--- src/rtl/ksa_pkg.sv ---
// ---------------------------------------------------------------------------
// ksa_pkg
//   Shared definitions for the RC4 key-scheduling engine:
//     - ksa_state_e : FSM state encodings (4-bit, values fixed so that
//                     waveforms and external debug tools can decode them)
//     - KEY_BYTES   : number of key bytes cycled through by the schedule
//     - key_byte()  : picks key byte K[i mod 3] out of the packed 24-bit key
// ---------------------------------------------------------------------------
package ksa_pkg;

  localparam int KEY_BYTES = 3;
  localparam int DATA_W    = 8;
  localparam int ADDR_W    = 8;
  localparam int KEY_W     = KEY_BYTES * DATA_W;

  typedef enum logic [3:0] {
    ST_IDLE   = 4'd0,
    ST_RDI1   = 4'd1,
    ST_RDI2   = 4'd2,
    ST_CALCJ  = 4'd3,
    ST_RDJ1   = 4'd4,
    ST_RDJ2   = 4'd5,
    ST_WRTI1  = 4'd6,
    ST_WRTI2  = 4'd7,
    ST_WRTJ1  = 4'd8,
    ST_WRTJ2  = 4'd9,
    ST_INCREI = 4'd10,
    ST_LOOP   = 4'd11,
    ST_START  = 4'd12
  } ksa_state_e;

  // Key byte for iteration idx. K0 is the most significant byte of the key.
  function automatic logic [DATA_W-1:0] key_byte(input logic [KEY_W-1:0]  key,
                                                 input logic [ADDR_W-1:0] idx);
    logic [1:0] sel;
    sel = 2'(idx % 8'(KEY_BYTES));
    case (sel)
      2'd0:    key_byte = key[23:16];
      2'd1:    key_byte = key[15:8];
      default: key_byte = key[7:0];
    endcase
  endfunction

endpackage

--- src/rtl/ksa.sv ---
// ---------------------------------------------------------------------------
// ksa
//   RC4 key-scheduling engine. Walks i = 0..255 over a 256x8 state array S
//   held in an external single-port memory (already initialised to S[k]=k),
//   computing j = j + S[i] + K[i mod 3] and swapping S[i] and S[j].
//   Every iteration takes 11 cycles: read S[i], compute j, read S[j],
//   write S[i], write S[j], advance i.
//
// Ports
//   clk     : rising-edge clock
//   rst     : synchronous, active-high reset (aborts a run, returns to IDLE)
//   en      : start request, only looked at in IDLE
//   rdy     : high while idle / able to accept en
//   key     : 24-bit key, K0 = key[23:16], K1 = key[15:8], K2 = key[7:0]
//   addr    : registered memory address
//   rddata  : memory read data for the address presented by addr
//   wrdata  : registered memory write data
//   wren    : registered write strobe, memory writes on the closing edge
// ---------------------------------------------------------------------------
module ksa
  import ksa_pkg::*;
(
  input  logic              clk,
  input  logic              rst,
  input  logic              en,
  output logic              rdy,
  input  logic [KEY_W-1:0]  key,
  output logic [ADDR_W-1:0] addr,
  input  logic [DATA_W-1:0] rddata,
  output logic [DATA_W-1:0] wrdata,
  output logic              wren
);

  ksa_state_e        state_q,   state_d;
  logic [ADDR_W-1:0] count_i_q, count_i_d;
  logic [ADDR_W-1:0] count_j_q, count_j_d;
  logic [DATA_W-1:0] tmp_si_q,  tmp_si_d;
  logic [DATA_W-1:0] tmp_sj_q,  tmp_sj_d;
  logic [ADDR_W-1:0] addr_q,    addr_d;
  logic [DATA_W-1:0] wrdata_q,  wrdata_d;
  logic              wren_q,    wren_d;
  logic              rdy_q,     rdy_d;

  // -------------------------------------------------------------------------
  // State register. All outputs come straight from flops, so the combinational
  // block below computes the value each output must carry in the *next* state.
  // -------------------------------------------------------------------------
  // NOTE: sequential state uses non-blocking (<=) so every flop samples the
  // pre-edge values of the others; blocking here would create ordering races.
  always_ff @(posedge clk) begin
    if (rst) begin
      state_q   <= ST_IDLE;
      count_i_q <= '0;
      count_j_q <= '0;
      tmp_si_q  <= '0;
      tmp_sj_q  <= '0;
      addr_q    <= '0;
      wrdata_q  <= '0;
      wren_q    <= 1'b0;
      rdy_q     <= 1'b1;
    end else begin
      state_q   <= state_d;
      count_i_q <= count_i_d;
      count_j_q <= count_j_d;
      tmp_si_q  <= tmp_si_d;
      tmp_sj_q  <= tmp_sj_d;
      addr_q    <= addr_d;
      wrdata_q  <= wrdata_d;
      wren_q    <= wren_d;
      rdy_q     <= rdy_d;
    end
  end

  // -------------------------------------------------------------------------
  // Next-state and next-output logic.
  // -------------------------------------------------------------------------
  // NOTE: every signal gets a default before the case statement so no path
  // leaves a variable unassigned, which would otherwise infer a latch.
  always_comb begin
    state_d   = state_q;
    count_i_d = count_i_q;
    count_j_d = count_j_q;
    tmp_si_d  = tmp_si_q;
    tmp_sj_d  = tmp_sj_q;
    addr_d    = addr_q;
    wrdata_d  = wrdata_q;
    wren_d    = 1'b0;
    rdy_d     = 1'b0;

    case (state_q)
      ST_IDLE: begin
        rdy_d    = 1'b1;
        addr_d   = '0;
        wrdata_d = '0;
        if (en) begin
          state_d = ST_START;
        end
      end

      ST_START: begin
        // First read of S[i] goes out on the next cycle.
        state_d = ST_RDI1;
        addr_d  = count_i_q;
      end

      ST_RDI1: begin
        state_d = ST_RDI2;
        addr_d  = count_i_q;
      end

      ST_RDI2: begin
        // rddata is S[i] for the address held over RDI1/RDI2.
        state_d   = ST_CALCJ;
        addr_d    = count_i_q;
        tmp_si_d  = rddata;
        count_j_d = count_j_q + rddata + key_byte(key, count_i_q);
      end

      ST_CALCJ: begin
        state_d = ST_RDJ1;
        addr_d  = count_j_q;
      end

      ST_RDJ1: begin
        state_d = ST_RDJ2;
        addr_d  = count_j_q;
      end

      ST_RDJ2: begin
        // S[j] lands in tmp_sj and is also the value written back to S[i];
        // rddata is used directly because tmp_sj only updates on this edge.
        state_d  = ST_WRTI1;
        tmp_sj_d = rddata;
        addr_d   = count_i_q;
        wrdata_d = rddata;
      end

      ST_WRTI1: begin
        state_d  = ST_WRTI2;
        addr_d   = count_i_q;
        wrdata_d = tmp_sj_q;
        wren_d   = 1'b1;
      end

      ST_WRTI2: begin
        state_d  = ST_WRTJ1;
        addr_d   = count_j_q;
        wrdata_d = tmp_si_q;
      end

      ST_WRTJ1: begin
        state_d  = ST_WRTJ2;
        addr_d   = count_j_q;
        wrdata_d = tmp_si_q;
        wren_d   = 1'b1;
      end

      ST_WRTJ2: begin
        // When i == j the two writes hit the same location with the same
        // value (tmp_si == tmp_sj), so the swap degenerates to a no-op.
        state_d  = ST_INCREI;
        addr_d   = '0;
        wrdata_d = '0;
      end

      ST_INCREI: begin
        state_d   = ST_LOOP;
        count_i_d = count_i_q + 8'd1;
      end

      ST_LOOP: begin
        // count_i wraps to 0 only after the i = 255 iteration completes.
        if (count_i_q == '0) begin
          state_d   = ST_IDLE;
          count_j_d = '0;
          rdy_d     = 1'b1;
        end else begin
          state_d = ST_RDI1;
          addr_d  = count_i_q;
        end
      end

      default: begin
        state_d   = ST_IDLE;
        count_i_d = '0;
        count_j_d = '0;
        addr_d    = '0;
        wrdata_d  = '0;
        rdy_d     = 1'b1;
      end
    endcase

    // Entering START keeps rdy high for that one cycle.
    if (state_d == ST_START) begin
      rdy_d = 1'b1;
    end
  end

  assign addr   = addr_q;
  assign wrdata = wrdata_q;
  assign wren   = wren_q;
  assign rdy    = rdy_q;

endmodule

--- config.mk ---
export PLATFORM = ihp-sg13g2
export DESIGN_NAME = ksa
export DESIGN_NICKNAME = d
export VERILOG_FILES = /design/src/rtl/ksa_pkg.sv /design/src/rtl/ksa.sv
export SDC_FILE = /design/constraint.sdc
export NUM_CORES = 1
export LEC_CHECK = 0
export ABC_AREA = 1
export BUFFER_PORTS_ARGS = -buffer_cell sg13g2_buf_2
export CAP_MARGIN = 25
export CELL_PAD_IN_SITES_DETAIL_PLACEMENT = 0
export CELL_PAD_IN_SITES_GLOBAL_PLACEMENT = 1
export CORE_ASPECT_RATIO = 0.5
export CORE_MARGIN = 20
export CORE_UTILIZATION = 44
export CTS_CLUSTER_DIAMETER = 120
export DETAILED_ROUTE_END_ITERATION = 6
export PLACE_DENSITY_LB_ADDON = 0.1
export SYNTH_ARGS = -nofsm -noshare
export SYNTH_HDL_FRONTEND = slang
export SYNTH_SLANG_ARGS = --single-unit
--- constraint.sdc ---
create_clock -name clk -period 2.9 [get_ports clk]
set_clock_uncertainty 0.05 [all_clocks]
set_input_delay 0 -clock clk [delete_from_list [all_inputs] [get_ports clk]]
set_output_delay 0 -clock clk [all_outputs]
set_load 0.01 [all_outputs]
--- ihp-sg13g2_excerpts/config.mk ---
# Excerpt of ihp-sg13g2/config.mk
# A value set with ?= is a default, which the design's own settings replace.
export DONT_USE_CELLS += \
sg13g2_lgcp_1 \
sg13g2_sighold \
sg13g2_slgcp_1 \
sg13g2_dfrbp_2
export IO_PLACER_V ?= Metal2
export IO_PLACER_H ?= Metal3
export MIN_ROUTING_LAYER    ?= Metal2
export MAX_ROUTING_LAYER    ?= Metal5
--- ihp-sg13g2_excerpts/tech.lef ---
# Excerpt of ihp-sg13g2/lef/sg13g2_tech.lef
LAYER Metal1
  TYPE ROUTING ;
  DIRECTION HORIZONTAL ;
  PITCH 0.42 ;
  WIDTH 0.16 ;
END Metal1
LAYER Metal2
  TYPE ROUTING ;
  DIRECTION VERTICAL ;
  PITCH 0.48 ;
  WIDTH 0.20 ;
END Metal2
LAYER Metal3
  TYPE ROUTING ;
  DIRECTION HORIZONTAL ;
  PITCH 0.42 ;
  WIDTH 0.20 ;
END Metal3
LAYER Metal4
  TYPE ROUTING ;
  DIRECTION VERTICAL ;
  PITCH 0.48 ;
  WIDTH 0.20 ;
END Metal4
LAYER Metal5
  TYPE ROUTING ;
  DIRECTION HORIZONTAL ;
  PITCH 0.42 ;
  WIDTH 0.20 ;
END Metal5
# Excerpt of ihp-sg13g2/lef/sg13g2_stdcell.lef
SITE CoreSite
  CLASS CORE ;
  SIZE 0.48 BY 3.78 ;
END CoreSite
--- ihp-sg13g2_excerpts/setRC.tcl ---
# Excerpt of ihp-sg13g2/setRC.tcl
# kohm/um and pF/um, for estimates until the routed wires are extracted.
set_layer_rc -layer Metal2 -resistance 2.53519E-03 -capacitance 1.69121E-04
set_layer_rc -layer Metal3 -resistance 1.54329E-03 -capacitance 1.82832E-04
set_layer_rc -layer Metal4 -resistance 6.31424E-04 -capacitance 1.66454E-04
set_layer_rc -layer Metal5 -resistance 6.84051E-04 -capacitance 8.57431E-05
set_wire_rc -signal -resistance 2.07259E-03 -capacitance 1.73072E-04
set_wire_rc -clock -resistance 2.48603E-03 -capacitance 1.44812E-04
--- ihp-sg13g2_excerpts/cells.lib ---
/* An excerpt, not the whole library; the values are those that the flow read. It holds, for a
   selection of cell families, the type with the most instances after synthesis of the first run.
   Some cells of the worst setup path after layout of the first run are included. Some of that
   path's arcs have their delay table, in full. Further tables are examples, with their first few
   index points only. Everything else is left out. */
/* ihp-sg13g2/lib/sg13g2_stdcell_typ_1p20V_25C.lib */
library (sg13g2_stdcell_typ_1p20V_25C) {
  delay_model : table_lookup;
  capacitive_load_unit (1,pf);
  leakage_power_unit : "1pW";
  time_unit : "1ns";
  voltage_unit : "1V";
  nom_temperature : 25;
  nom_voltage : 1.2;
  operating_conditions (sg13g2_stdcell_typ_1p20V_25C) {
    process : 1;
    temperature : 25;
    voltage : 1.2;
  }
  lu_table_template (TIMING_DELAY_7x7ds1) {
    variable_1 : input_net_transition;
    variable_2 : total_output_net_capacitance;
  }
  power_lut_template (passive_POWER_7x1ds1) {
    variable_1 : input_transition_time;
  }
  cell (sg13g2_a21oi_1) {
    area : 9.072;
    cell_leakage_power : 114.477;
    pin (Y) {
      direction : "output";
      function : "!((A1*A2)+B1)";
    }
    pin (A1) {
      direction : "input";
      capacitance : 0.00301392;
    }
    pin (A2) {
      direction : "input";
      capacitance : 0.00304949;
    }
    pin (B1) {
      direction : "input";
      capacitance : 0.00287829;
    }
  }
  cell (sg13g2_dfrbpq_1) {
    area : 48.9888;
    cell_leakage_power : 510.516;
    pin (Q) {
      direction : "output";
      function : "IQ";
    }
    pin (CLK) {
      direction : "input";
      capacitance : 0.00276968;
      internal_power () {
        rise_power (passive_POWER_7x1ds1) {
          index_1 ("0.0186, 0.0966");
          values ( \
            "0.0110468, 0.0106605" \
          );
        }
      }
    }
    pin (D) {
      direction : "input";
      capacitance : 0.00141962;
    }
    pin (RESET_B) {
      direction : "input";
      capacitance : 0.00508666;
    }
    ff (IQ,IQN) {
      clear : "RESET_B'";
      clocked_on : "CLK";
      next_state : "D";
    }
  }
  cell (sg13g2_inv_2) {
    area : 7.2576;
    pin (Y) {
      direction : "output";
      function : "!(A)";
      timing () {
        related_pin : "A";
        timing_sense : negative_unate;
        timing_type : combinational;
        cell_rise (TIMING_DELAY_7x7ds1) {
          index_1 ("0.0186, 0.0966, 0.174, 0.3294, 0.6408, 1.263, 2.5074");
          index_2 ("0.001, 0.0468, 0.078, 0.1296, 0.216, 0.36, 0.6");
          values ( \
            "0.0178818, 0.0843021, 0.127549, 0.198992, 0.318416, 0.517816, 0.849262", \
            "0.0336635, 0.126716, 0.171697, 0.243441, 0.362913, 0.562381, 0.893961", \
            "0.0413265, 0.160105, 0.210484, 0.285225, 0.40538, 0.604393, 0.936297", \
            "0.0504743, 0.212087, 0.275556, 0.362528, 0.490817, 0.692684, 1.02415", \
            "0.0607632, 0.287058, 0.372857, 0.486796, 0.641531, 0.862875, 1.20346", \
            "0.0707555, 0.383972, 0.507, 0.661913, 0.86813, 1.14253, 1.5285", \
            "0.0768273, 0.504002, 0.678295, 0.903117, 1.18919, 1.56176, 2.05379" \
          );
        }
      }
    }
    pin (A) {
      direction : "input";
      capacitance : 0.00567488;
    }
  }
  cell (sg13g2_nand2_1) {
    area : 7.2576;
    cell_leakage_power : 81.2456;
    pin (Y) {
      direction : "output";
      function : "!(A*B)";
      timing () {
        related_pin : "A";
        timing_sense : negative_unate;
        timing_type : combinational;
        cell_fall (TIMING_DELAY_7x7ds1) {
          index_1 ("0.0186, 0.0966, 0.174, 0.3294, 0.6408, 1.263, 2.5074");
          index_2 ("0.001, 0.0234, 0.039, 0.0648, 0.108, 0.18, 0.3");
          values ( \
            "0.0301493, 0.124142, 0.187883, 0.29313, 0.469409, 0.762919, 1.25192", \
            "0.0529312, 0.165599, 0.230177, 0.335584, 0.511926, 0.805905, 1.2946", \
            "0.0657727, 0.201198, 0.27019, 0.377409, 0.55381, 0.84744, 1.33675", \
            "0.083334, 0.257155, 0.338092, 0.455491, 0.636576, 0.930417, 1.41947", \
            "0.108238, 0.339725, 0.442995, 0.58445, 0.789091, 1.09727, 1.58804", \
            "0.142924, 0.458353, 0.594399, 0.778627, 1.03151, 1.38982, 1.91688", \
            "0.191579, 0.617376, 0.80621, 1.05328, 1.38733, 1.84044, 2.47157" \
          );
        }
      }
    }
    pin (A) {
      direction : "input";
      capacitance : 0.00288593;
    }
    pin (B) {
      direction : "input";
      capacitance : 0.00297812;
    }
  }
}
* Use of the excerpt's cells after synthesis of the first run
** Cells by type
- nand2_1 :: number 74, total area 537.1 µm²
- a21oi_1 :: number 58, total area 526.2 µm²
- dfrbpq_1 :: number 54, total area 2645.4 µm²
- inv_2 :: number 2, total area 14.5 µm²
- other types (20) :: number 249, total area 2232.8 µm²
- all cells :: number 437, total area 5956.0 µm²

* Cell delays on the worst setup path of the routed design of the first run
Loads are pin plus wire capacitance. Wire resistance can move a delay away from a plain table lookup.
** Start of the path
- Path type :: flip-flop to flip-flop
- Launch clock arrival :: 0.1761 ns
** Arc by arc
- dfrbpq_1 :: timing arc CLK->Q, edge in and out rise->fall, wire delay to the input 0.0000 ns, input transition 0.0305 ns, load capacitance 0.0290 pF, cell delay 0.2270 ns, arrival at the output 0.4031 ns
- inv_4 :: timing arc A->Y, edge in and out fall->rise, wire delay to the input 0.0005 ns, input transition 0.0944 ns, load capacitance 0.0282 pF, cell delay 0.0584 ns, arrival at the output 0.4620 ns
- nand2_2 :: timing arc A->Y, edge in and out rise->fall, wire delay to the input 0.0002 ns, input transition 0.0473 ns, load capacitance 0.0078 pF, cell delay 0.0515 ns, arrival at the output 0.5137 ns
- nand2_1 :: timing arc A->Y, edge in and out fall->rise, wire delay to the input 0.0001 ns, input transition 0.0472 ns, load capacitance 0.0076 pF, cell delay 0.0516 ns, arrival at the output 0.5654 ns
- nand2_2 :: timing arc B->Y, edge in and out rise->fall, wire delay to the input 0.0001 ns, input transition 0.0525 ns, load capacitance 0.0149 pF, cell delay 0.0758 ns, arrival at the output 0.6413 ns
- nor2_1 :: timing arc B->Y, edge in and out fall->rise, wire delay to the input 0.0001 ns, input transition 0.0579 ns, load capacitance 0.0061 pF, cell delay 0.0787 ns, arrival at the output 0.7200 ns
- nor2_1 :: timing arc B->Y, edge in and out rise->fall, wire delay to the input 0.0001 ns, input transition 0.0726 ns, load capacitance 0.0067 pF, cell delay 0.0541 ns, arrival at the output 0.7742 ns
- nand2_2 :: timing arc B->Y, edge in and out fall->rise, wire delay to the input 0.0000 ns, input transition 0.0519 ns, load capacitance 0.0115 pF, cell delay 0.0518 ns, arrival at the output 0.8261 ns
- nand2_2 :: timing arc A->Y, edge in and out rise->fall, wire delay to the input 0.0001 ns, input transition 0.0412 ns, load capacitance 0.0126 pF, cell delay 0.0609 ns, arrival at the output 0.8871 ns
- inv_2 :: timing arc A->Y, edge in and out fall->rise, wire delay to the input 0.0001 ns, input transition 0.0535 ns, load capacitance 0.0062 pF, cell delay 0.0338 ns, arrival at the output 0.9209 ns
- nand2_2 :: timing arc B->Y, edge in and out rise->fall, wire delay to the input 0.0000 ns, input transition 0.0260 ns, load capacitance 0.0122 pF, cell delay 0.0603 ns, arrival at the output 0.9813 ns
- o21ai_1 :: timing arc A2->Y, edge in and out fall->rise, wire delay to the input 0.0001 ns, input transition 0.0528 ns, load capacitance 0.0078 pF, cell delay 0.1204 ns, arrival at the output 1.1018 ns
- (+6 left out)
- nand2_2 :: timing arc A->Y, edge in and out rise->fall, wire delay to the input 0.0002 ns, input transition 0.0484 ns, load capacitance 0.0113 pF, cell delay 0.0602 ns, arrival at the output 1.8350 ns
- o21ai_1 :: timing arc A1->Y, edge in and out fall->rise, wire delay to the input 0.0001 ns, input transition 0.0502 ns, load capacitance 0.0114 pF, cell delay 0.1522 ns, arrival at the output 1.9872 ns
- nand2_1 :: timing arc A->Y, edge in and out rise->fall, wire delay to the input 0.0001 ns, input transition 0.1438 ns, load capacitance 0.0063 pF, cell delay 0.0908 ns, arrival at the output 2.0781 ns
- nand2_2 :: timing arc A->Y, edge in and out fall->rise, wire delay to the input 0.0001 ns, input transition 0.0667 ns, load capacitance 0.0142 pF, cell delay 0.0552 ns, arrival at the output 2.1334 ns
- nand2_2 :: timing arc A->Y, edge in and out rise->fall, wire delay to the input 0.0001 ns, input transition 0.0456 ns, load capacitance 0.0059 pF, cell delay 0.0466 ns, arrival at the output 2.1802 ns
- nand2_2 :: timing arc A->Y, edge in and out fall->rise, wire delay to the input 0.0000 ns, input transition 0.0439 ns, load capacitance 0.0135 pF, cell delay 0.0467 ns, arrival at the output 2.2269 ns
- nand2_2 :: timing arc A->Y, edge in and out rise->fall, wire delay to the input 0.0001 ns, input transition 0.0462 ns, load capacitance 0.0072 pF, cell delay 0.0497 ns, arrival at the output 2.2766 ns
- nand2_2 :: timing arc A->Y, edge in and out fall->rise, wire delay to the input 0.0001 ns, input transition 0.0469 ns, load capacitance 0.0145 pF, cell delay 0.0492 ns, arrival at the output 2.3259 ns
- nand2_2 :: timing arc A->Y, edge in and out rise->fall, wire delay to the input 0.0001 ns, input transition 0.0469 ns, load capacitance 0.0070 pF, cell delay 0.0496 ns, arrival at the output 2.3756 ns
- nand3_1 :: timing arc A->Y, edge in and out fall->rise, wire delay to the input 0.0001 ns, input transition 0.0482 ns, load capacitance 0.0037 pF, cell delay 0.0431 ns, arrival at the output 2.4188 ns
- nand3_1 :: timing arc B->Y, edge in and out rise->fall, wire delay to the input 0.0000 ns, input transition 0.0436 ns, load capacitance 0.0038 pF, cell delay 0.0787 ns, arrival at the output 2.4974 ns
- a21oi_1 :: timing arc A1->Y, edge in and out fall->rise, wire delay to the input 0.0000 ns, input transition 0.0597 ns, load capacitance 0.0021 pF, cell delay 0.0672 ns, arrival at the output 2.5647 ns
** End of the path
- Arrival time :: 2.5647 ns
- Required time :: 2.9027 ns
- Slack :: 0.3379 ns

==> out/qor.txt, run 1 <==
Status: finished, final reports clean
Die span in y: 122 um
Final Instance Area: 0.00718 mm2
Synth unique cells: 24
Clk buf depth: 2
Hold path startpoint: rddata[5]
Leak: 389 nW
Setup Crit Path Kind: register to register
Drt drc: 0
Worst EP arrival: 2.56 ns
Inserted Clock Buffers: 9
Commonest non-fill, non-tap cell in the layout: nand2_1
Num tapcells: 0
Resize count post-CTS: 0
First-pass GRT wire length: 18.4 mm
Die area: 0.0250 mm2
Total area of multi-input combinational cells: 0.00294 mm2
Initial antenna violation count: 0
Worst path max stage delay: 0.23 ns
CTS H-Tree Depth: 3
DR vias: 3001
RSZ-0062 raised after global routing: no
Final Critical Period: 2.56 ns
Iter 0 DRT Violations: 113
Clk slew on worst S/H paths: 0.03 ns
Yosys warnings: 1
Dpl hpwl: 9.41 mm
FMAX: 390 MHz
Most frequent cells in the layout: nand2_1 (74), a21oi_1 (58), dfrbpq_1 (54), tiehi (54), buf_2 (52)
Critical path capture point type: register
WL per Instance: 20.4 um
Worst-skew pair later-pin latency: 0.18 ns
Syn_area_per_cell: 13.6 um2
Worst Max-Slew Pin Slew: 0.428 ns
Num ports: 53
# fillers: 785
Inserted Diodes: 0
Fraction of layout cells with a size suffix above 1: 16.3%
Total wire length: 11.5 mm
Critical path origin: count_i_q[6]$_SDFFE_PP0N_
Worst Hold Class: primary input to register
Clock Root Buffer: buf_8
Placed instance area: 0.00684 mm2
Critical Path RT: 2.90 ns
Post-CTS Setup Inserts: 0
Net count, final: 599
Normalized max-slew margin: 82.9%
Power density of the placed cells: 307 mW/mm2
GP Congestion: 0.496
CTS Sinks: 54
Detail-routed via count per cell: 5.32
CTS tree: done
Pre-Repair DR Iteration Count: 4
Initial cell density of the core: 45.7%
Chip width: 205 um
Max Cap Violations: 0
Final Hold Viols: 0
Setup WS post-layout: 0.338 ns
Setup TNS: 0 ns
GRT overflow: 0
Critical path's slowest cell: dfrbpq_1
Syn Std Cell Area: 0.00596 mm2
Maximum VDD drop: 0.00448 V
Crit path max fanout: 7
Pins over their fanout limit: 0
Vias in the first global route: 3085
Dpl ws: 0.346 ns
Fin. max-slew vios: 0
Most used cell, CP: nand2_2
Tcrit/Tclk final: 88.3%
Endpoints failing setup: 0
I/O Buffers: 52
Routed Antenna Nets: 0
CP Launch Type: register
Row count: 21
FF/Latch Area: 0.00265 mm2
Tot GR Track Use: 6.41%
Core ar.: 0.0130 mm2
Gate count after technology mapping: 437
Final core occ: 55.1%
Sequential-to-total area share from yosys stat: 44.4%
Seq cells post-synth: 54
P&R area growth vs syn: 20.5%
Crit Reg-Reg Startpoint: count_i_q[6]$_SDFFE_PP0N_
Largest net degree at the start of global routing: 9
state kept, by name, indices dropped and copies added, names as in the netlist:
name / flops
addr: 8
count_i_q: 8
count_j_q: 8
rdy: 1
state_q: 4
tmp_si_q: 8
tmp_sj_q: 8
wrdata: 8
wren: 1
critical path: cells and delay by family (launching register included):
family                 cells  cell delay [ns]
AND/OR/NAND/NOR           24             1.72
flip-flops                 1             0.23
AO/OA/AOI/OAI              3             0.34
buffers and inverters      2             0.09
layout make-up:
| class | count | area share (%) |
|---|---|---|
| repair buffers | 72 | 9.48 |
| tie cells | 54 | 5.46 |
| clock buffers | 9 | 2.96 |
| inverters | 53 | 4.22 |
| multi-input cells | 320 | 40.9 |
| clock inverters | 2 | 0.152 |
| flip-flops and latches | 54 | 36.8 |
stage by stage:
| stage | hold slack [ns] | cells | power, mW |
|---|---|---|---|
| after floorplan | 0.0618 | 490 | 1.63 |
| after global placement | 0.129 | 546 | 1.80 |
| after detailed placement | 0.134 | 546 | 1.79 |
| after CTS | 0.00925 | 564 | 2.22 |
| after global routing | 0.00682 | 564 | 2.33 |
| final | 0.0100 | 564 | 2.20 |
repair_timing:
item / CTS / global route
hold buffers: 7 / 0
endpoints found under the setup margin: 0 / 0
endpoints found under the hold margin: 10 / 0
where the power goes:
part	internal (mW)	switching, mW
logic	0.192	0.393
registers	1.15	0.0538
clock network	0.231	0.182
worst paths after layout:
path / to / cells after the start / slack, ns
max: count_j_q[7]$_SDFFE_PP0P_ / 29 / 0.34
min: tmp_sj_q[5]$_SDFFE_PP0P_ / 3 / 0.01
max reg2reg: count_j_q[7]$_SDFFE_PP0P_ / 29 / 0.34
min reg2reg: tmp_si_q[4]$_SDFFE_PP0P_ / 2 / 0.25
metal layers:
metal	GRT usage [%]	routed length (um)	up-vias
Metal1	-	-	1697
Metal2	14.7	5960	1284
Metal3	11.4	5500	20
Metal4	0	57	0
Metal5	0	0	-
cell families (layout without fill, tap and decap cells):
| kind of cell | Yosys count | count (layout) | synth area share (%) |
|---|---|---|---|
| AO/OA/AOI/OAI | 116 | 116 | 18.9 |
| other | 1 | 54 | 0.122 |
| AND/OR/NAND/NOR | 185 | 185 | 25.8 |
| XOR/XNOR | 19 | 19 | 4.63 |
| flip-flops | 54 | 54 | 44.4 |
| buffers and inverters | 62 | 136 | 6.18 |
cell usage after synthesis (all sizes together):
master,n,area share [%]
nand4,6,1.1
nand3b,2,0.43
nand3,14,2.1
nand2b,4,0.61
xnor2,8,1.9
inv,53,5.1
xor2,11,2.7
a21oi,58,8.8
nor2,45,5.7
buf,9,1.1
nor2b,3,0.46
nand2,98,13
a22oi,18,3.3
dfrbpq,54,44
and2,3,0.46
a221oi,6,1.5
tiehi,1,0.12
a21o,2,0.43
o21ai,32,4.9
nor3,10,1.5
Note: power is estimated with default switching activity, not from simulation.
==> run 2: changes to the inputs <==
- ABC_AREA: 1 -> default
- CORE_UTILIZATION: 44 -> 30
- GPL_TIMING_DRIVEN: default -> 0
==> out/qor.txt, run 2 <==
Final Instance Area: 0.0104 mm2 (was 0.00718 mm2)
XOR/XNOR Fraction of Synth Area: 5.42% (was 4.63%)
Clk pwr share: 16.1% (was 18.7%)
Final core occ: 38.9% (was 55.1%)
Largest family of logic cells by synthesized area: simple AND/OR/NAND/NOR gates (unchanged)
Critical path origin: count_i_q[7]$_SDFFE_PP0N_ (was count_i_q[6]$_SDFFE_PP0N_)
Die area: 0.0434 mm2 (was 0.0250 mm2)
Pint: 1.79 mW (was 1.57 mW)
RSZ-0062 raised after global routing: yes (was no)
Critical Path RT: 2.90 ns (about the same)
DR vias: 4802 (was 3001)
Num ports: 53 (unchanged)
Hold path startpoint: rddata[1] (was rddata[5])
Top Usage Layer GRT: Metal2 (unchanged)
Maximum VDD drop: 0.00570 V (was 0.00448 V)
Worst-skew pair later-pin latency: 0.18 ns (about the same)
Synth unique cells: 40 (was 24)
Net count, final: 868 (was 599)
CTS Sinks: 54 (unchanged)
Normalized max-slew margin: 83.1% (was 82.9%)
CTS tree: done (unchanged)
Metal2 global-route usage: 14.8% (was 14.7%)
Reg power frac: 46.3% (was 54.7%)
Commonest non-fill, non-tap cell in the layout: buf_1 (was nand2_1)
Syn_area_per_cell: 13.7 um2 (was 13.6 um2)
Worst path max stage delay: 0.26 ns (was 0.23 ns)
Iter 0 DRT Violations: 240 (was 113)
Num tapcells: 0 (unchanged)
Hold slack: 0.00884 ns (was 0.0100 ns)
Crit Reg-Reg Startpoint: count_i_q[7]$_SDFFE_PP0N_ (was count_i_q[6]$_SDFFE_PP0N_)
Simple-gate share of the synthesized area: 26.4% (was 25.8%)
Yosys top cell area share: 31.8% (was 44.4%)
GP Congestion: 0.468 (was 0.496)
Dominant cells by area after synthesis: dfrbpq_1 (32%), a21oi_1 (7.0%), nand2_1 (5.9%), a22oi_1 (5.6%), nor2_1 (4.7%) (was dfrbpq_1 (44%), nand2_1 (9.0%), a21oi_1 (8.8%), nor2_1 (5.1%), o21ai_1 (4.9%))
Cell family contributing the most delay on the critical path: compound AO/OA/AOI/OAI gates (was simple AND/OR/NAND/NOR gates)
Final Hold Viols: 0 (unchanged)
Vias in the first global route: 4996 (was 3085)
Cells along the critical path: buf_16 > nor2b_2 > a221oi_1 > o21ai_1 > a221oi_1 > buf_4 > buf_1 > o21ai_1 > a21o_1 > a221oi_1 > buf_1 > a221oi_1 > nand2b_2 > buf_2 > a22oi_1 > buf_4 > a21oi_2 > or4_1 > and4_1 > a221oi_1 > a21o_1 > nand3b_1
Max Cap Violations: 0 (unchanged)
Syn Std Cell Area: 0.00831 mm2 (was 0.00596 mm2)
Row count: 30 (was 21)
Critical path's slowest cell: or4_1 (was dfrbpq_1)
Post-synth top cells: nand2_1 (68), a21oi_1 (64), dfrbpq_1 (54), nor2_1 (54), a22oi_1 (43) (was nand2_1 (74), a21oi_1 (58), dfrbpq_1 (54), inv_1 (49), nor2_1 (42))
P_sw: 0.835 mW (was 0.628 mW)
Power density of the placed cells: 254 mW/mm2 (was 307 mW/mm2)
Metal4 usage: 0.0517% (was 0%)
Worst Hold Class: primary input to register (unchanged)
Inserted Clock Buffers: 9 (unchanged)
Seq cells post-synth: 54 (unchanged)
# fillers: 1788 (was 785)
Failing checks: setup timing
P&R area growth vs syn: 24.7% (was 20.5%)
Pins over their fanout limit: 0 (unchanged)
Fraction of layout cells with a size suffix above 1: 17.2% (was 16.3%)
Yosys warnings: 1 (unchanged)
Fin. max-slew vios: 0 (unchanged)
Setup Crit Path Kind: register to register (unchanged)
Layout Cells excl Fill: 833 (was 564)
WL per Instance: 25.4 um (was 20.4 um)
Compound-Gate Fraction of Synth Area: 24.1% (was 18.9%)
Logic pwr share: 37.6% (was 26.5%)
Critical path capture point type: register (unchanged)
Placed instance area: 0.00941 mm2 (was 0.00684 mm2)
Most used cell, CP: a221oi_1 (was nand2_2)
Initial antenna violation count: 0 (unchanged)
Core ar.: 0.0266 mm2 (was 0.0130 mm2)
Gate count after technology mapping: 607 (was 437)
Dpl hpwl: 16.6 mm (was 9.41 mm)
First-pass GRT wire length: 32.8 mm (was 18.4 mm)
Endpoints failing setup: 6 (was 0)
CTS H-Tree Depth: 3 (unchanged)
Final Critical Period: 3.11 ns (was 2.56 ns)
Total wire length: 21.2 mm (was 11.5 mm)
Mux cell area share after synthesis: 1.14% (was 0%)
Leak: 1050 nW (was 389 nW)
Clk slew on worst S/H paths: 0.03 ns (about the same)
Worst Max-Slew Pin Slew: 0.425 ns (was 0.428 ns)
Sequential-to-total area share from yosys stat: 31.8% (was 44.4%)
Detail-routed via count per cell: 5.76 (was 5.32)
Largest net degree at the start of global routing: 9 (unchanged)
Dpl ws: -0.656 ns (was 0.346 ns)
Inserted Diodes: 0 (unchanged)
Initial cell density of the core: 31.2% (was 45.7%)
Setup TNS: -0.904 ns (was 0 ns)
Total chip power: 2.63 mW (was 2.20 mW)
Die span in y: 158 um (was 122 um)
Clk buf depth: 2 (unchanged)
Crit path max fanout: 8 (was 7)
Cell with the most instances after synthesis: nand2_1 (unchanged)
Status: complete, but fails checks (was finished, final reports clean)
WP buf/inv: 6 (was 2)
CP Launch Type: register (unchanged)
Setup WS post-layout: -0.209 ns (was 0.338 ns)
Tcrit/Tclk final: 107% (was 88.3%)
Worst EP arrival: 3.11 ns (was 2.56 ns)
Tot GR Track Use: 6.46% (was 6.41%)
GRT overflow: 0 (unchanged)
Most frequent cells in the layout: buf_1 (121), nand2_1 (67), buf_2 (65) (was nand2_1 (74), a21oi_1 (58), dfrbpq_1 (54), tiehi (54), buf_2 (52))
Drt drc: 0 (unchanged)
Placed cells: 746 (was 546)
Grt Metal3 use: 11.4% (about the same)
Sw Ratio: 31.8% (was 28.5%)
Chip width: 275 um (was 205 um)
Pre-Repair DR Iteration Count: 4 (unchanged)
FMAX: 322 MHz (was 390 MHz)
Clock Root Buffer: buf_8 (unchanged)
Synth area leader: dfrbpq_1 (unchanged)
I/O Buffers: 50 (was 52)
Ys flop type: dfrbpq_1 (unchanged)
Routed Antenna Nets: 0 (unchanged)
==> run 2: cell count changes in the layout (fill, tap and decap cells not counted), sizes merged, moves of 13 or more <==
cell | previous run | this run
xnor2 | 8 | 24
nand2b | 4 | 33
nand2 | 98 | 71
a22oi | 18 | 43
a21o | 2 | 15
inv | 55 | 25
nor2b | 3 | 23
a221oi | 6 | 25
buf | 74 | 223
==> run 2: final timing paths <==
check	end	slack (ns)	depth (start not counted)
worst max-delay path	count_j_q[6]$_SDFFE_PP0P_	-0.21	22
worst min-delay path	tmp_si_q[1]$_SDFFE_PP0P_	0.009	3
worst max register to register	count_j_q[6]$_SDFFE_PP0P_	-0.21	22
worst min register to register	addr[6]$_SDFFE_PP0P_	0.25	2
==> run 2: worst reg2reg max path: stages, from the launching register on <==
cell      delay [ns]
dfrbpq_2        0.21
buf_16          0.09
nor2b_2         0.09
a221oi_1        0.14
o21ai_1         0.11
a221oi_1        0.18
buf_4           0.15
buf_1           0.07
o21ai_1         0.05
a21o_1          0.13
a221oi_1        0.19
buf_1           0.12
a221oi_1        0.12
nand2b_2        0.16
buf_2           0.09
a22oi_1         0.08
buf_4           0.13
a21oi_2         0.07
or4_1           0.26
and4_1          0.11
a221oi_1        0.13
a21o_1          0.16
nand3b_1        0.08
==> run 2: routing by layer <==
layer	routed length (um)	share of wire (%)
Metal2	10600	50
Metal3	10300	48
Metal4	329	1.6
Metal5	0	0
==> run 2: area by class of cell <==
class                      count  area [um2]  area share (%)
multi-input combinational    474        4790            46.2
clock inverter                 2        10.9           0.105
sequential                    54        2650            25.6
buffer                        51         651            6.29
tie                           54         392            3.78
inverter                      23         131            1.26
clock buffer                   9         212            2.05
timing repair buffer         166        1520            14.7
==> run 2: kinds of logic after synthesis <==
| group | after synthesis |
|---|---|
| other | 1 |
| and+or+nand+nor | 249 |
| DFF | 54 |
| muxes | 5 |
| xor gates and xnor gates | 31 |
| AOI/OAI and AO/OA | 189 |
| buffers and inverters | 78 |
==> run 2: power groups by stage <==
stage / registers (mW) / logic, mW / clock network, mW
finish: 1.22 / 0.987 / 0.424
global route: 1.22 / 1.10 / 0.464
CTS: 1.22 / 0.984 / 0.437
detailed placement: 1.23 / 0.927 / 0
global placement: 1.23 / 0.889 / 0
floorplan: 1.22 / 0.628 / 0
==> run 2: repair_timing <==
action | CTS | global route
endpoints found under the setup margin | 5 | 7
gates resized for setup | 34 | 18
pin swaps | 27 | 26
setup buffers | 58 | 25
hold buffers | 3 | 0
endpoints found under the hold margin | 5 | 0
==> run 3: changes to the inputs <==
- MAX_ROUTING_LAYER: default -> Metal4
==> out/qor.txt, run 3 (synthesized netlist as in run 2, its figures left out) <==
Pre-Repair DR Iteration Count: 4 (unchanged)
Fin. max-slew vios: 0 (unchanged)
Most used cell, CP: buf_1 (was a221oi_1)
Worst path max stage delay: 0.21 ns (was 0.26 ns)
Largest net degree at the start of global routing: 9 (unchanged)
Drt drc: 0 (unchanged)
Critical Path RT: 2.90 ns (about the same)
Dpl hpwl: 16.6 mm (unchanged)
Crit path max fanout: 6 (was 8)
Maximum VDD drop: 0.00621 V (was 0.00570 V)
Net count, final: 863 (was 868)
Vias in the first global route: 5043 (was 4996)
DR vias: 4739 (was 4802)
Critical path's slowest cell: dfrbpq_2 (was or4_1)
Pint: 1.79 mW (about the same)
CTS H-Tree Depth: 3 (unchanged)
CTS tree: done (unchanged)
RSZ-0062 raised after global routing: yes (unchanged)
Initial antenna violation count: 0 (unchanged)
Reg power frac: 46.4% (was 46.3%)
Max Cap Violations: 0 (unchanged)
Placed cells: 746 (unchanged)
P_sw: 0.829 mW (was 0.835 mW)
CP Launch Type: register (unchanged)
Commonest non-fill, non-tap cell in the layout: buf_1 (unchanged)
Clk slew on worst S/H paths: 0.03 ns (about the same)
Power density of the placed cells: 253 mW/mm2 (was 254 mW/mm2)
WP buf/inv: 20 (was 6)
Initial cell density of the core: 31.2% (unchanged)
Failing checks: setup timing (unchanged)
Total chip power: 2.62 mW (was 2.63 mW)
Most frequent cells in the layout: buf_1 (116), nand2_1 (67), buf_2 (64) (was buf_1 (121), nand2_1 (67), buf_2 (65))
Chip width: 275 um (unchanged)
P&R area growth vs syn: 24.7% (about the same)
Endpoints failing setup: 5 (was 6)
Fraction of layout cells with a size suffix above 1: 17.6% (was 17.2%)
Dpl ws: -0.656 ns (unchanged)
Inserted Diodes: 0 (unchanged)
Final core occ: 38.9% (about the same)
Normalized max-slew margin: 80.5% (was 83.1%)
Cell family contributing the most delay on the critical path: buffers and inverters (was compound AO/OA/AOI/OAI gates)
Core ar.: 0.0266 mm2 (unchanged)
Routed Antenna Nets: 0 (unchanged)
CTS Sinks: 54 (unchanged)
Critical path capture point type: register (unchanged)
Sw Ratio: 31.7% (was 31.8%)
Setup TNS: -0.824 ns (was -0.904 ns)
First-pass GRT wire length: 32.9 mm (was 32.8 mm)
WL per Instance: 25.5 um (was 25.4 um)
GP Congestion: 0.574 (was 0.468)
FMAX: 323 MHz (was 322 MHz)
Setup Crit Path Kind: register to register (unchanged)
Detail-routed via count per cell: 5.72 (was 5.76)
Worst EP arrival: 3.10 ns (was 3.11 ns)
Clock Root Buffer: buf_8 (unchanged)
Leak: 1050 nW (about the same)
Inserted Clock Buffers: 9 (unchanged)
Row count: 30 (unchanged)
Tot GR Track Use: 9.03% (was 6.46%)
Status: complete, but fails checks (unchanged)
Worst Max-Slew Pin Slew: 0.488 ns (was 0.425 ns)
Iter 0 DRT Violations: 239 (was 240)
Num ports: 53 (unchanged)
Worst-skew pair later-pin latency: 0.18 ns (about the same)
Die area: 0.0434 mm2 (unchanged)
Pins over their fanout limit: 0 (unchanged)
Setup WS post-layout: -0.196 ns (was -0.209 ns)
Logic pwr share: 37.5% (was 37.6%)
Tcrit/Tclk final: 107% (about the same)
Clk buf depth: 2 (unchanged)
Worst Hold Class: primary input to register (unchanged)
GRT overflow: 0 (unchanged)
Total wire length: 21.1 mm (was 21.2 mm)
Final Hold Viols: 0 (unchanged)
Clk pwr share: 16.1% (about the same)
Die span in y: 158 um (unchanged)
I/O Buffers: 50 (unchanged)
Final Critical Period: 3.10 ns (was 3.11 ns)
Num tapcells: 0 (unchanged)
Layout Cells excl Fill: 828 (was 833)
[run 3: cell count changes in the layout (fill, tap and decap cells not counted)]
cell    change
buf_8       +1
buf_1       -5
nor2_2      +1
nor2_1      -1
buf_2       -1
nor3_2      +2
nor3_1      -2
[run 3: tightest hold or removal path: cells and delay by family]
kind / cells / cell delay (ns)
buf+inv: 1 / 0.09
simple gates: 1 / 0.04
compound gates: 1 / 0.05
[run 3: metrics by stage]
stage | area, um2 | hold WS [ns]
final | 10400 | 0.00688
after global routing | 10400 | 0.0139
after CTS | 10200 | 0.00236
after detailed placement | 9410 | 0.161
after global placement | 9150 | 0.161
after floorplan | 8690 | 0.0558
[run 3: power by group through the flow]
stage / logic (mW) / clock network [mW] / registers (mW)
finish: 0.982 / 0.423 / 1.21
global route: 1.10 / 0.464 / 1.22
CTS: 0.984 / 0.437 / 1.22
detailed placement: 0.927 / 0 / 1.23
global placement: 0.889 / 0 / 1.23
floorplan: 0.628 / 0 / 1.22
[run 3: timing repair]
item | CTS | global route
hold buffers | 3 | 0
endpoints found under the setup margin | 5 | 7
pin swaps | 27 | 32
hold endpoints to repair | 5 | 0
gates resized for setup | 34 | 22
setup buffers | 58 | 26
[run 3: routing by layer]
layer	track usage [%]	vias to the layer above	wire [um]
Metal1	-	2572	-
Metal2	14.7	2103	10500
Metal3	11.5	64	10300
Metal4	0.0517	0	378
Metal5	-	-	0
[run 3: cell type report]
class / instances / area, um2
Clock buffer: 9 / 212
Inverter: 23 / 131
Clock inverter: 2 / 10.9
Multi-Input combinational cell: 474 / 4810
Timing Repair Buffer: 161 / 1500
Sequential cell: 54 / 2650
Tie cell: 54 / 392
Buffer: 51 / 651
Fill cell: 1785 / 16300
[run 3: final timing paths]
path	startpoint	end	slack (ns)	depth (start not counted)
max	count_i_q[7]$_SDFFE_PP0N_	count_j_q[0]$_SDFFE_PP0P_	-0.20	31
min	rddata[1]	tmp_si_q[1]$_SDFFE_PP0P_	0.007	3
max reg2reg	count_i_q[7]$_SDFFE_PP0N_	count_j_q[0]$_SDFFE_PP0P_	-0.20	31
min reg2reg	addr[3]$_SDFFE_PP0P_	addr[3]$_SDFFE_PP0P_	0.25	2
